### config.mk
export PLATFORM = asap7
export DESIGN_NAME = sfu_order2_eval
export DESIGN_NICKNAME = d
export VERILOG_FILES = /design/src/rtl/sfu_order2_eval.sv
export SDC_FILE = /design/constraint.sdc
export NUM_CORES = 2
export LEC_CHECK = 0
export BUFFER_PORTS_ARGS = -buffer_cell BUFx2_ASAP7_75t_R
export CAP_MARGIN = 15
export CELL_PAD_IN_SITES_DETAIL_PLACEMENT = 0
export CELL_PAD_IN_SITES_GLOBAL_PLACEMENT = 2
export CORE_MARGIN = 1
export CORE_UTILIZATION = 25
export CORNER = TC
export CTS_BUF_LIST = BUFx8_ASAP7_75t_R
export DETAILED_ROUTE_END_ITERATION = 6
export PLACE_DENSITY = 0.67
export RECOVER_POWER = 100
export SLEW_MARGIN = 20
export SYNTH_ARGS = -nofsm -noshare
export SYNTH_HDL_FRONTEND = slang
export SYNTH_SLANG_ARGS = --single-unit
### constraint.sdc
# times in ps, capacitances in fF
create_clock -name clk -period 1120 [get_ports clk]
set_input_delay 112 -clock clk [delete_from_list [all_inputs] [get_ports clk]]
set_output_delay 112 -clock clk [all_outputs]
set_load 3 [all_outputs]
### src/rtl/sfu_order2_eval.sv
// Second-order polynomial evaluator: y = C0 + C1*xl + C2*xl^2, producing a
// 27-bit unsigned fraction with clamp flags. Three register stages with valid/ready.
module sfu_order2_eval #(
   parameter int XL_W  = 16,
   parameter int TAG_W = 4
) (
   input  logic             clk,
   input  logic             rst,
   input  logic             in_valid,
   output logic             in_ready,
   input  logic [XL_W-1:0]  xl,
   input  logic [27:0]      c0,
   input  logic [19:0]      c1,
   input  logic [13:0]      c2,
   input  logic             sign_in,
   input  logic [TAG_W-1:0] tag_in,
   output logic             out_valid,
   input  logic             out_ready,
   output logic [26:0]      y,
   output logic             y_zero,
   output logic             sat_hi,
   output logic             sat_lo,
   output logic             sign_out,
   output logic [TAG_W-1:0] tag_out
);

   localparam int SQ_W = 2 * XL_W;
   localparam int P1_W = 20 + XL_W + 1;
   localparam int P2_W = 14 + XL_W + 1;

   // ---------------- handshake ----------------
   logic r_v1, r_v2, r_v3;
   logic w_ld1, w_ld2, w_ld3;

   assign w_ld3     = !r_v3 || out_ready;
   assign w_ld2     = !r_v2 || w_ld3;
   assign w_ld1     = !r_v1 || w_ld2;
   assign in_ready  = w_ld1;
   assign out_valid = r_v3;

   always_ff @(posedge clk) begin
      if (rst) begin
         r_v1 <= 1'b0;
         r_v2 <= 1'b0;
         r_v3 <= 1'b0;
      end else begin
         if (w_ld1) r_v1 <= in_valid;
         if (w_ld2) r_v2 <= r_v1;
         if (w_ld3) r_v3 <= r_v2;
      end
   end

   // ---------------- S1: capture + square ----------------
   logic [XL_W-1:0]  r1_xl;
   logic [27:0]      r1_c0;
   logic [19:0]      r1_c1;
   logic [13:0]      r1_c2;
   logic [SQ_W-1:0]  r1_sq;
   logic             r1_sign;
   logic [TAG_W-1:0] r1_tag;

   // Data only moves behind a valid token, so unreset regs never reach outputs as X.
   always_ff @(posedge clk) begin
      if (w_ld1 && in_valid) begin
         r1_xl   <= xl;
         r1_c0   <= c0;
         r1_c1   <= c1;
         r1_c2   <= c2;
         r1_sq   <= {{XL_W{1'b0}}, xl} * {{XL_W{1'b0}}, xl};
         r1_sign <= sign_in;
         r1_tag  <= tag_in;
      end
   end

   // ---------------- S2: products aligned to 2^-28 ----------------
   logic signed [P1_W-1:0] w_p1_full;
   logic signed [P2_W-1:0] w_p2_full;
   logic        [XL_W-1:0] w_sq_hi;

   assign w_sq_hi   = XL_W'(r1_sq >> XL_W);
   assign w_p1_full = $signed({{(P1_W-20){r1_c1[19]}}, r1_c1})
                    * $signed({{(P1_W-XL_W){1'b0}}, r1_xl});
   assign w_p2_full = $signed({{(P2_W-14){r1_c2[13]}}, r1_c2})
                    * $signed({{(P2_W-XL_W){1'b0}}, w_sq_hi});

   logic        [27:0]      r2_c0;
   logic signed [31:0]      r2_p1;
   logic signed [31:0]      r2_p2;
   logic                    r2_sign;
   logic        [TAG_W-1:0] r2_tag;

   always_ff @(posedge clk) begin
      if (w_ld2 && r_v1) begin
         r2_c0   <= r1_c0;
         r2_p1   <= 32'(w_p1_full >>> (XL_W - 8));
         r2_p2   <= 32'(w_p2_full >>> (XL_W - 14));
         r2_sign <= r1_sign;
         r2_tag  <= r1_tag;
      end
   end

   // ---------------- S3: sum and clamp ----------------
   logic signed [31:0] w_s;
   logic        [26:0] w_y;
   logic               w_hi, w_lo;

   assign w_s = $signed({4'b0000, r2_c0}) + r2_p1 + r2_p2;

   always_comb begin
      w_y  = '0;
      w_hi = 1'b0;
      w_lo = 1'b0;
      if (w_s < 0) begin
         w_lo = 1'b1;
      end else if (w_s > 32'sd268435455) begin
         w_hi = 1'b1;
         w_y  = '1;
      end else begin
         w_y  = w_s[27:1];
      end
   end

   logic [26:0]      r3_y;
   logic             r3_zero, r3_hi, r3_lo, r3_sign;
   logic [TAG_W-1:0] r3_tag;

   always_ff @(posedge clk) begin
      if (rst) begin
         r3_y    <= '0;
         r3_zero <= 1'b1;
         r3_hi   <= 1'b0;
         r3_lo   <= 1'b0;
         r3_sign <= 1'b0;
         r3_tag  <= '0;
      end else if (w_ld3 && r_v2) begin
         r3_y    <= w_y;
         r3_zero <= (w_y == '0);
         r3_hi   <= w_hi;
         r3_lo   <= w_lo;
         r3_sign <= r2_sign;
         r3_tag  <= r2_tag;
      end
   end

   assign y        = r3_y;
   assign y_zero   = r3_zero;
   assign sat_hi   = r3_hi;
   assign sat_lo   = r3_lo;
   assign sign_out = r3_sign;
   assign tag_out  = r3_tag;

endmodule

### asap7_excerpts/config.mk
# Some lines of asap7/config.mk
# The design's config.mk overrides what is set with ?=.
export DONT_USE_CELLS          = *x1p*_ASAP7* *xp*_ASAP7*
export DONT_USE_CELLS          += SDF* ICG*
export IO_PLACER_H             ?= M4
export IO_PLACER_V             ?= M5
export PLACE_DENSITY ?= 0.60
export MIN_ROUTING_LAYER       ?= M2
export MIN_CLK_ROUTING_LAYER   ?= M4
export MAX_ROUTING_LAYER       ?= M7
### asap7_excerpts/tech.lef
# Some lines of asap7/lef/asap7_tech_1x_201209.lef
LAYER M1
  TYPE ROUTING ;
  DIRECTION VERTICAL ;
  PITCH 0.036 ;
  WIDTH 0.018 ;
END M1
LAYER M2
  TYPE ROUTING ;
  DIRECTION HORIZONTAL ;
  WIDTH 0.018 ;
  PITCH 0.045 0.036 ;
END M2
LAYER M3
  TYPE ROUTING ;
  DIRECTION VERTICAL ;
  PITCH 0.036 ;
  WIDTH 0.018 ;
END M3
LAYER M4
  TYPE ROUTING ;
  DIRECTION HORIZONTAL ;
  PITCH 0.048 ;
  WIDTH 0.024 ;
END M4
LAYER M5
  TYPE ROUTING ;
  DIRECTION VERTICAL ;
  PITCH 0.048 ;
  WIDTH 0.024 ;
END M5
LAYER M6
  TYPE ROUTING ;
  DIRECTION HORIZONTAL ;
  PITCH 0.064 ;
  WIDTH 0.032 ;
END M6
LAYER M7
  TYPE ROUTING ;
  DIRECTION VERTICAL ;
  PITCH 0.064 ;
  WIDTH 0.032 ;
  TYPE ROUTING ;
  DIRECTION VERTICAL ;
END M7
# Some lines of asap7/lef/asap7sc7p5t_28_R_1x_220121a.lef
SITE asap7sc7p5t
  CLASS CORE ;
  SIZE 0.054 BY 0.270 ;
END asap7sc7p5t
### asap7_excerpts/setRC.tcl
# Some lines of asap7/setRC.tcl
# kohm/um and fF/um, for estimates until the routed wires are extracted.
set_layer_rc -layer M2 -resistance 4.62311E-02 -capacitance 1.84542E-01
set_layer_rc -layer M3 -resistance 3.63251E-02 -capacitance 1.53955E-01
set_layer_rc -layer M4 -resistance 2.03083E-02 -capacitance 1.89434E-01
set_layer_rc -layer M5 -resistance 1.93005E-02 -capacitance 1.71593E-01
set_layer_rc -layer M6 -resistance 1.18619E-02 -capacitance 1.76146E-01
set_layer_rc -layer M7 -resistance 1.25311E-02 -capacitance 1.47030E-01
set_wire_rc -signal -resistance 3.23151E-02 -capacitance 1.73323E-01
set_wire_rc -clock -resistance 5.13971E-02 -capacitance 1.44549E-01
### asap7_excerpts/cells.lib
/* Excerpt of the cell library that the flow read, with its values unchanged. Cells: for some kinds
   of gate, the type with the most total area after synthesis. Some cells of the worst setup path
   after synthesis are included. Delay tables are given for some arcs of that path, cut to the rows
   and columns near its slews and loads. Where several tables fit an arc's edges, the slowest sets
   its delay; tables that set no delay on this path are left out. The other tables are samples, cut
   to their first index points. Units and nominal conditions, the same in each file, are given once.
   Everything else is left out. */
/* asap7/lib/NLDM/asap7sc7p5t_INVBUF_RVT_TT_nldm_220122.lib.gz */
library (asap7sc7p5t_INVBUF_RVT_TT_nldm_211120) {
  delay_model : table_lookup;
  capacitive_load_unit (1,ff);
  leakage_power_unit : "1pW";
  time_unit : "1ps";
  voltage_unit : "1V";
  input_threshold_pct_fall : 50;
  input_threshold_pct_rise : 50;
  nom_temperature : 25;
  nom_voltage : 0.7;
  output_threshold_pct_fall : 50;
  output_threshold_pct_rise : 50;
  slew_lower_threshold_pct_fall : 10;
  slew_lower_threshold_pct_rise : 10;
  slew_upper_threshold_pct_fall : 90;
  slew_upper_threshold_pct_rise : 90;
  operating_conditions (PVT_0P7V_25C) {
    process : 1;
    temperature : 25;
    voltage : 0.7;
  }
  lu_table_template (delay_template_7x7_x1) {
    variable_1 : input_net_transition;
    variable_2 : total_output_net_capacitance;
  }
  cell (INVx1_ASAP7_75t_R) {
    area : 0.04374;
    pin (Y) {
      direction : output;
      function : "!A";
      timing () {
        related_pin : "A";
        timing_sense : negative_unate;
        timing_type : combinational;
        cell_fall (delay_template_7x7_x1) {
          index_1 ("20, 40, 80, 160");
          index_2 ("0.72, 1.44, 2.88");
          values ( \
            "10.1061, 13.3743, 18.4017", \
            "13.269, 17.8226, 24.5832", \
            "17.3575, 23.7179, 33.1966", \
            "22.5185, 31.2389, 44.3655" \
          );
        }
      }
    }
    pin (A) {
      direction : input;
      capacitance : 0.619928;
    }
  }
}
/* asap7/lib/NLDM/asap7sc7p5t_OA_RVT_TT_nldm_211120.lib.gz */
library (asap7sc7p5t_OA_RVT_TT_nldm_211120) {
  lu_table_template (delay_template_7x7_x1) {
    variable_1 : input_net_transition;
    variable_2 : total_output_net_capacitance;
  }
  cell (OA21x2_ASAP7_75t_R) {
    area : 0.10206;
    pin (Y) {
      direction : output;
      function : "(A1 * B) + (A2 * B)";
      timing () {
        related_pin : "B";
        timing_sense : positive_unate;
        timing_type : combinational;
        when : "(A1 * !A2)";
        cell_rise (delay_template_7x7_x1) {
          index_1 ("10, 20");
          index_2 ("1.44, 2.88");
          values ( \
            "22.9436, 26.6196", \
            "25.2324, 28.9025" \
          );
        }
      }
    }
    pin (A1) {
      direction : input;
      capacitance : 0.554684;
    }
    pin (A2) {
      direction : input;
      capacitance : 0.584891;
    }
    pin (B) {
      direction : input;
      capacitance : 0.572654;
    }
  }
}
/* asap7/lib/NLDM/asap7sc7p5t_SEQ_RVT_TT_nldm_220123.lib */
library (asap7sc7p5t_SEQ_RVT_TT_nldm_220123) {
  cell (DFFHQNx1_ASAP7_75t_R) {
    area : 0.2916;
    leakage_power () {
      value : 229.737;
    }
    pin (QN) {
      direction : output;
      function : "IQN";
    }
    pin (CLK) {
      direction : input;
      capacitance : 0.474736;
    }
    pin (D) {
      direction : input;
      capacitance : 0.558822;
    }
    ff (IQN,IQNN) {
      clocked_on : "CLK";
      next_state : "!D";
    }
  }
}
/* asap7/lib/NLDM/asap7sc7p5t_SIMPLE_RVT_TT_nldm_211120.lib.gz */
library (asap7sc7p5t_SIMPLE_RVT_TT_nldm_211120) {
  lu_table_template (delay_template_7x7_x1) {
    variable_1 : input_net_transition;
    variable_2 : total_output_net_capacitance;
  }
  power_lut_template (power_template_7x7_x1) {
    variable_1 : input_transition_time;
    variable_2 : total_output_net_capacitance;
  }
  cell (FAx1_ASAP7_75t_R) {
    area : 0.20412;
    leakage_power () {
      value : 212.189;
    }
    pin (CON) {
      direction : output;
      function : "(!A * !B) + (!A * !CI) + (!B * !CI)";
      internal_power () {
        related_pin : "CI";
        when : "(!A * B)";
        rise_power (power_template_7x7_x1) {
          index_1 ("5, 10, 20");
          index_2 ("0.72, 1.44, 2.88");
          values ( \
            "0.210659, 0.211477, 0.212252", \
            "0.209169, 0.209889, 0.210842", \
            "0.204622, 0.206806, 0.208157" \
          );
        }
      }
    }
    pin (SN) {
      direction : output;
      function : "(A * B * !CI) + (A * !B * CI) + (!A * B * CI) + (!A * !B * !CI)";
      timing () {
        related_pin : "CON";
        timing_sense : negative_unate;
        timing_type : combinational_fall;
        when : "(A * B * !CI)";
        cell_fall (delay_template_7x7_x1) {
          index_1 ("10, 20, 40");
          index_2 ("0.72, 1.44");
          values ( \
            "10.8285, 14.1095", \
            "14.0135, 17.6039", \
            "18.2866, 23.1746" \
          );
        }
      }
    }
    pin (A) {
      direction : input;
      capacitance : 1.82696;
    }
    pin (B) {
      direction : input;
      capacitance : 1.99671;
    }
    pin (CI) {
      direction : input;
      capacitance : 1.49446;
    }
  }
  cell (NAND2x1_ASAP7_75t_R) {
    area : 0.08748;
    pin (Y) {
      direction : output;
      function : "(!A) + (!B)";
      timing () {
        related_pin : "A";
        timing_sense : negative_unate;
        timing_type : combinational;
        cell_rise (delay_template_7x7_x1) {
          index_1 ("10, 20, 40, 80");
          index_2 ("1.44, 2.88");
          values ( \
            "15.154, 20.9162", \
            "18.7545, 24.5881", \
            "25.3203, 32.1452", \
            "34.8475, 43.9521" \
          );
        }
      }
    }
    pin (A) {
      direction : input;
      capacitance : 0.990183;
    }
    pin (B) {
      direction : input;
      capacitance : 0.990331;
    }
  }
  cell (NOR2x1_ASAP7_75t_R) {
    area : 0.08748;
    leakage_power () {
      value : 82.0628;
    }
    pin (Y) {
      direction : output;
      function : "(!A * !B)";
    }
    pin (A) {
      direction : input;
      capacitance : 1.00136;
    }
    pin (B) {
      direction : input;
      capacitance : 1.01718;
    }
  }
}
# ---- The excerpt's cells in the synthesized netlist
# cell n area_um2
set synth_cell_usage {}
lappend synth_cell_usage {FAx1 588 120.023}
lappend synth_cell_usage {DFFHQNx1 228 66.485}
lappend synth_cell_usage {NOR2x1 631 55.200}
lappend synth_cell_usage {INVx1 1104 48.289}
lappend synth_cell_usage {NAND2x1 178 15.571}
lappend synth_cell_usage {OA21x2 139 14.186}
lappend synth_cell_usage {{types not in the excerpt (35)} 1801 204.980}
lappend synth_cell_usage {{all cells} 4669 524.734}

# ---- Slew, load and delay along the worst setup path after synthesis
# No wires, ideal clock.
dict set report synth_path_start {
  path_type {input -> register}
  input_arrival_ps 112.0
}
# cell arc edges in_slew_ps output_load_fF arc_delay_ps
set synth_arcs {}
lappend synth_arcs {BUFx2 A->Y fall->fall 0.0 5.40 24.4}
lappend synth_arcs {BUFx2 A->Y fall->fall 22.5 5.34 32.1}
lappend synth_arcs {BUFx2 A->Y fall->fall 22.5 7.08 35.1}
lappend synth_arcs {NAND2x1 A->Y fall->rise 28.1 1.82 23.1}
lappend synth_arcs {FAx1 A->SN rise->fall 26.4 3.99 105.4}
lappend synth_arcs {FAx1 B->CON fall->rise 82.8 0.62 40.2}
lappend synth_arcs {INVx1 A->Y rise->fall 49.5 2.00 22.1}
lappend synth_arcs {FAx1 B->CON fall->rise 24.6 2.00 36.9}
lappend synth_arcs {FAx1 B->SN rise->fall 57.9 1.83 74.0}
lappend synth_arcs {FAx1 A->CON fall->rise 48.0 0.62 29.7}
lappend synth_arcs {FAx1 CON->SN rise->fall 38.2 0.62 17.2}
lappend synth_arcs {INVx1 A->Y fall->rise 32.2 2.00 21.3}
lappend synth_arcs {FAx1 B->SN rise->fall 25.4 3.74 99.7}
lappend synth_arcs {XOR2x2 B->Y fall->rise 78.1 1.18 50.9}
lappend synth_arcs {AND4x1 A->Y rise->rise 13.6 1.64 33.6}
lappend synth_arcs {OA211x2 B->Y rise->rise 22.6 1.14 30.3}
lappend synth_arcs {AND3x1 A->Y rise->rise 14.6 0.57 23.8}
lappend synth_arcs {OA21x2 B->Y rise->rise 11.6 1.51 23.5}
lappend synth_arcs {OA21x2 A1->Y rise->rise 12.7 0.58 21.3}
lappend synth_arcs {OA21x2 A2->Y rise->rise 8.6 1.60 22.0}
lappend synth_arcs {OA21x2 A2->Y rise->rise 12.9 0.58 20.7}
lappend synth_arcs {OA21x2 A2->Y rise->rise 8.9 1.60 22.0}
lappend synth_arcs {OA21x2 A2->Y rise->rise 12.9 0.97 21.7}
lappend synth_arcs {XNOR2x2 A->Y rise->fall 10.4 1.11 34.7}
lappend synth_arcs {OAI22x1 B2->Y fall->rise 10.9 0.56 13.3}
dict set report synth_capture {
  arrival_ps 991.1
  required_time_ps 1098.4
  setup_slack_ps 107.3
}

==> reports/results.ini <==
[outcome]
status = finished with violations
violations = max-slew violations

[routing]
top_layer_used = M5
wl_per_cell_um = 2.417
wl_m4_um = 727
vias = 34350
wl_mm = 12.39
drc_errors = 0
drtIter0Drc = 747
vias_per_cell = 6.702
dr.pass1.iters = 4
antenna_violating_nets_post_route = 0
wl_m2_mm = 5.707
dr_wl_m3_mm = 5.786

[cells_and_area]
antenna_cells = 0
drive_gt1_frac = 0.3214
layout.nets = 5350
area_delta_synth_final_pct = 3.857

[worst_setup_path]
worstSetupPathType = flip-flop to flip-flop
rrSetupSlack_ps = 99
required_ps = 1191
critPathMaxFanout = 12
arrival_ps = 1092
max_stage_delay_ps = 106
reg2reg_from = r1_c2[2]$_DFFE_PP_
worstSetupStartpointType = flip-flop
cp_slowest_cell = DFFHQNx1
cpMostUsedCell = FAx1
setup.worst_path.start = r1_c2[2]$_DFFE_PP_
end_kind = flip-flop

[logic_synthesis]
synth_seq_area_share = 0.1267
syn_nets = 5344
syn_area_per_cell_um2 = 0.1124
ys.flop_type = DFFHQNx1
netlist_area_um2 = 524.7
synth_seq_cells = 228
synthCells = 4669
async_flop_share = 0
ys_types = 41
synth_warnings = 1

[placement]
io_buffer_count = 123
dp_hpwl_mm = 10.17
routabilityCongestion = 0.5648

[floorplanning]
rows = 169
pin_count = 124
dieWidth_um = 47.81
die_h_um = 47.81
core_um2 = 2087
die_area_um2 = 2286
initial_core_util = 0.2514

[timing]
fin_crit_sh = 0.9117
setup_viol = 0
finalSetupTns_ps = 0
slew_viol_final = 100
fin_skew_ps = 8.622
hold_viol = 0
rsz0062_at_grt = false
slew_headroom = -0.3965
post-route-min-period_ps = 1021
worst_pin_slew_ps = 446.9
max_freq_mhz = 979.4

[clock_network]
cts_sinks = 228
clk_pin_slew_ps = 15
root_buffer = BUFx8
htreeDepth = 2
cts_tree = built
numCtsBuffers = 35
clk_latency_ps = 90
cts_buffer_depth = 3
holdBufCountCts = 0
cts_setup_buffers = 0
cts_resized = 0

[global_route]
grt_max_degree = 100
grtUsageTotal = 0.06546
grt_pass1_wl_mm = 18.93
grt-ovfl-total = 0
grt_pass1_vias = 32670

[hold_path]
worstHoldPathType = input pin to flip-flop
worstHoldStart = c1[6]

[flow_run]
maxCapViolations = 0

## cell usage after synthesis, types with 12 or more instances
cell | n | area share
AND2x2 | 229 | 0.038
AND3x1 | 51 | 0.0085
AND4x1 | 12 | 0.0023
AO21x1 | 204 | 0.034
AOI21x1 | 30 | 0.0067
BUFx2 | 237 | 0.033
DFFHQNx1 | 228 | 0.13
FAx1 | 588 | 0.23
INVx1 | 1104 | 0.092
MAJx2 | 159 | 0.040
NAND2x1 | 178 | 0.030
NOR2x1 | 631 | 0.11
OA211x2 | 60 | 0.013
OA21x2 | 139 | 0.027
OAI21x1 | 23 | 0.0051
OR2x2 | 162 | 0.027
OR3x1 | 55 | 0.0092
OR4x1 | 25 | 0.0049
XNOR2x2 | 321 | 0.098
XOR2x2 | 145 | 0.044
## kinds of logic (layout without fill, tap and decap cells)
kind of cell,after synthesis,count (layout),synth area share
AO/OA/AOI/OAI,521,521,0.1066
XOR/XNOR,466,466,0.1424
adder cells (fa/ha/maj),747,747,0.2685
buffers and inverters,1345,1378,0.1259
flip-flops,228,228,0.1267
AND/OR/NAND/NOR,1362,1362,0.2299
## path summary, 6_finish.rpt
path	to	cells after the start
worst max-delay path	r2_p2[27]$_DFFE_PP_	27
worst min-delay path	r1_c1[6]$_DFFE_PP_	2
worst max register to register	r2_p2[27]$_DFFE_PP_	27
worst min register to register	r2_tag[3]$_DFFE_PP_	1
## stage by stage
| step | hold slack [ps] | worst slack (ps) | utilization | cells | cell area [um^2] |
|---|---|---|---|---|---|
| floorplan | 53.46 | 107.3 | - | 4669 | 524.7 |
| global placement | 54.59 | 87.37 | 0.2568 | 5058 | 535.9 |
| detailed placement | 54.98 | 87.29 | 0.2568 | 5058 | 535.9 |
| CTS | 36.58 | 106.5 | 0.2611 | 5122 | 544.8 |
| global route | 36.51 | 53.57 | 0.2611 | 5125 | 545.0 |
| finish | 45.40 | 98.92 | 0.2611 | 5125 | 545.0 |
## area by class of cell
class                      count  area [um^2]
sequential                   228        66.48
inverter                    1104        48.29
clock inverter                22        1.589
clock buffer                  42        7.348
tap                          423        12.33
multi-input combinational   3096        392.2
fill                        9734         1542
timing repair buffer         210        16.74
## sequential cells by signal, summed over array words and instances (netlist names), 4 cells and up
| signal | cells |
|---|---|
| r2_p1 | 29 |
| r2_p2 | 29 |
| r1_c0 | 28 |
| r2_c0 | 28 |
| y | 27 |
| r1_c1 | 20 |
| r1_sq | 16 |
| r1_xl | 16 |
| r1_c2 | 14 |
| r1_tag | 4 |
| r2_tag | 4 |
| tag_out | 4 |
## cells in the final DEF (no fill, tap or decap), types with 4 or more instances in the layout
cell,synthesis,layout
OA31x2,11,11
BUFx6f,2,6
OA211x2,60,60
INVx1,1104,1110
AND2x2,229,229
AO21x1,204,204
OR3x1,55,55
FAx1,588,588
BUFx8,0,42
AOI211x1,9,9
NAND2x1,178,178
MAJx2,159,159
AO32x1,9,9
OAI21x1,23,23
OA21x2,139,139
XOR2x2,145,145
BUFx3,1,68
DFFHQNx1,228,228
AO221x1,7,7
AND3x1,51,51
INVx4,0,4
AOI221x1,4,4
OAI22x1,5,5
XNOR2x2,321,321
BUFx2,237,136
OA22x2,11,11
OR4x1,25,25
NOR2x1,631,631
INVx3,0,5
OR5x1,8,8
AOI21x1,30,30
OR2x2,162,162
NOR3x1,6,6
AND4x1,12,12
## layer usage
metal | vias to the layer above | global-route usage
M7 | - | 0
M6 | 0 | 0
M5 | 0 | 0.006880
M4 | 107 | 0.01140
M3 | 1227 | 0.1265
M2 | 20440 | 0.1738
M1 | 12580 | -
## worst max-delay path: cells and delay by family, from the launching register on
family / cells / cell delay, ps
AO/OA/AOI/OAI: 9 / 245
flip-flops: 1 / 106
XOR/XNOR: 1 / 30
adder cells (fa/ha/maj): 7 / 330
AND/OR/NAND/NOR: 4 / 128
buffers and inverters: 6 / 162
Power is left out: the tool's default activity adds up to more than one toggle a clock period on the data nets, which glitch-free logic cannot reach.
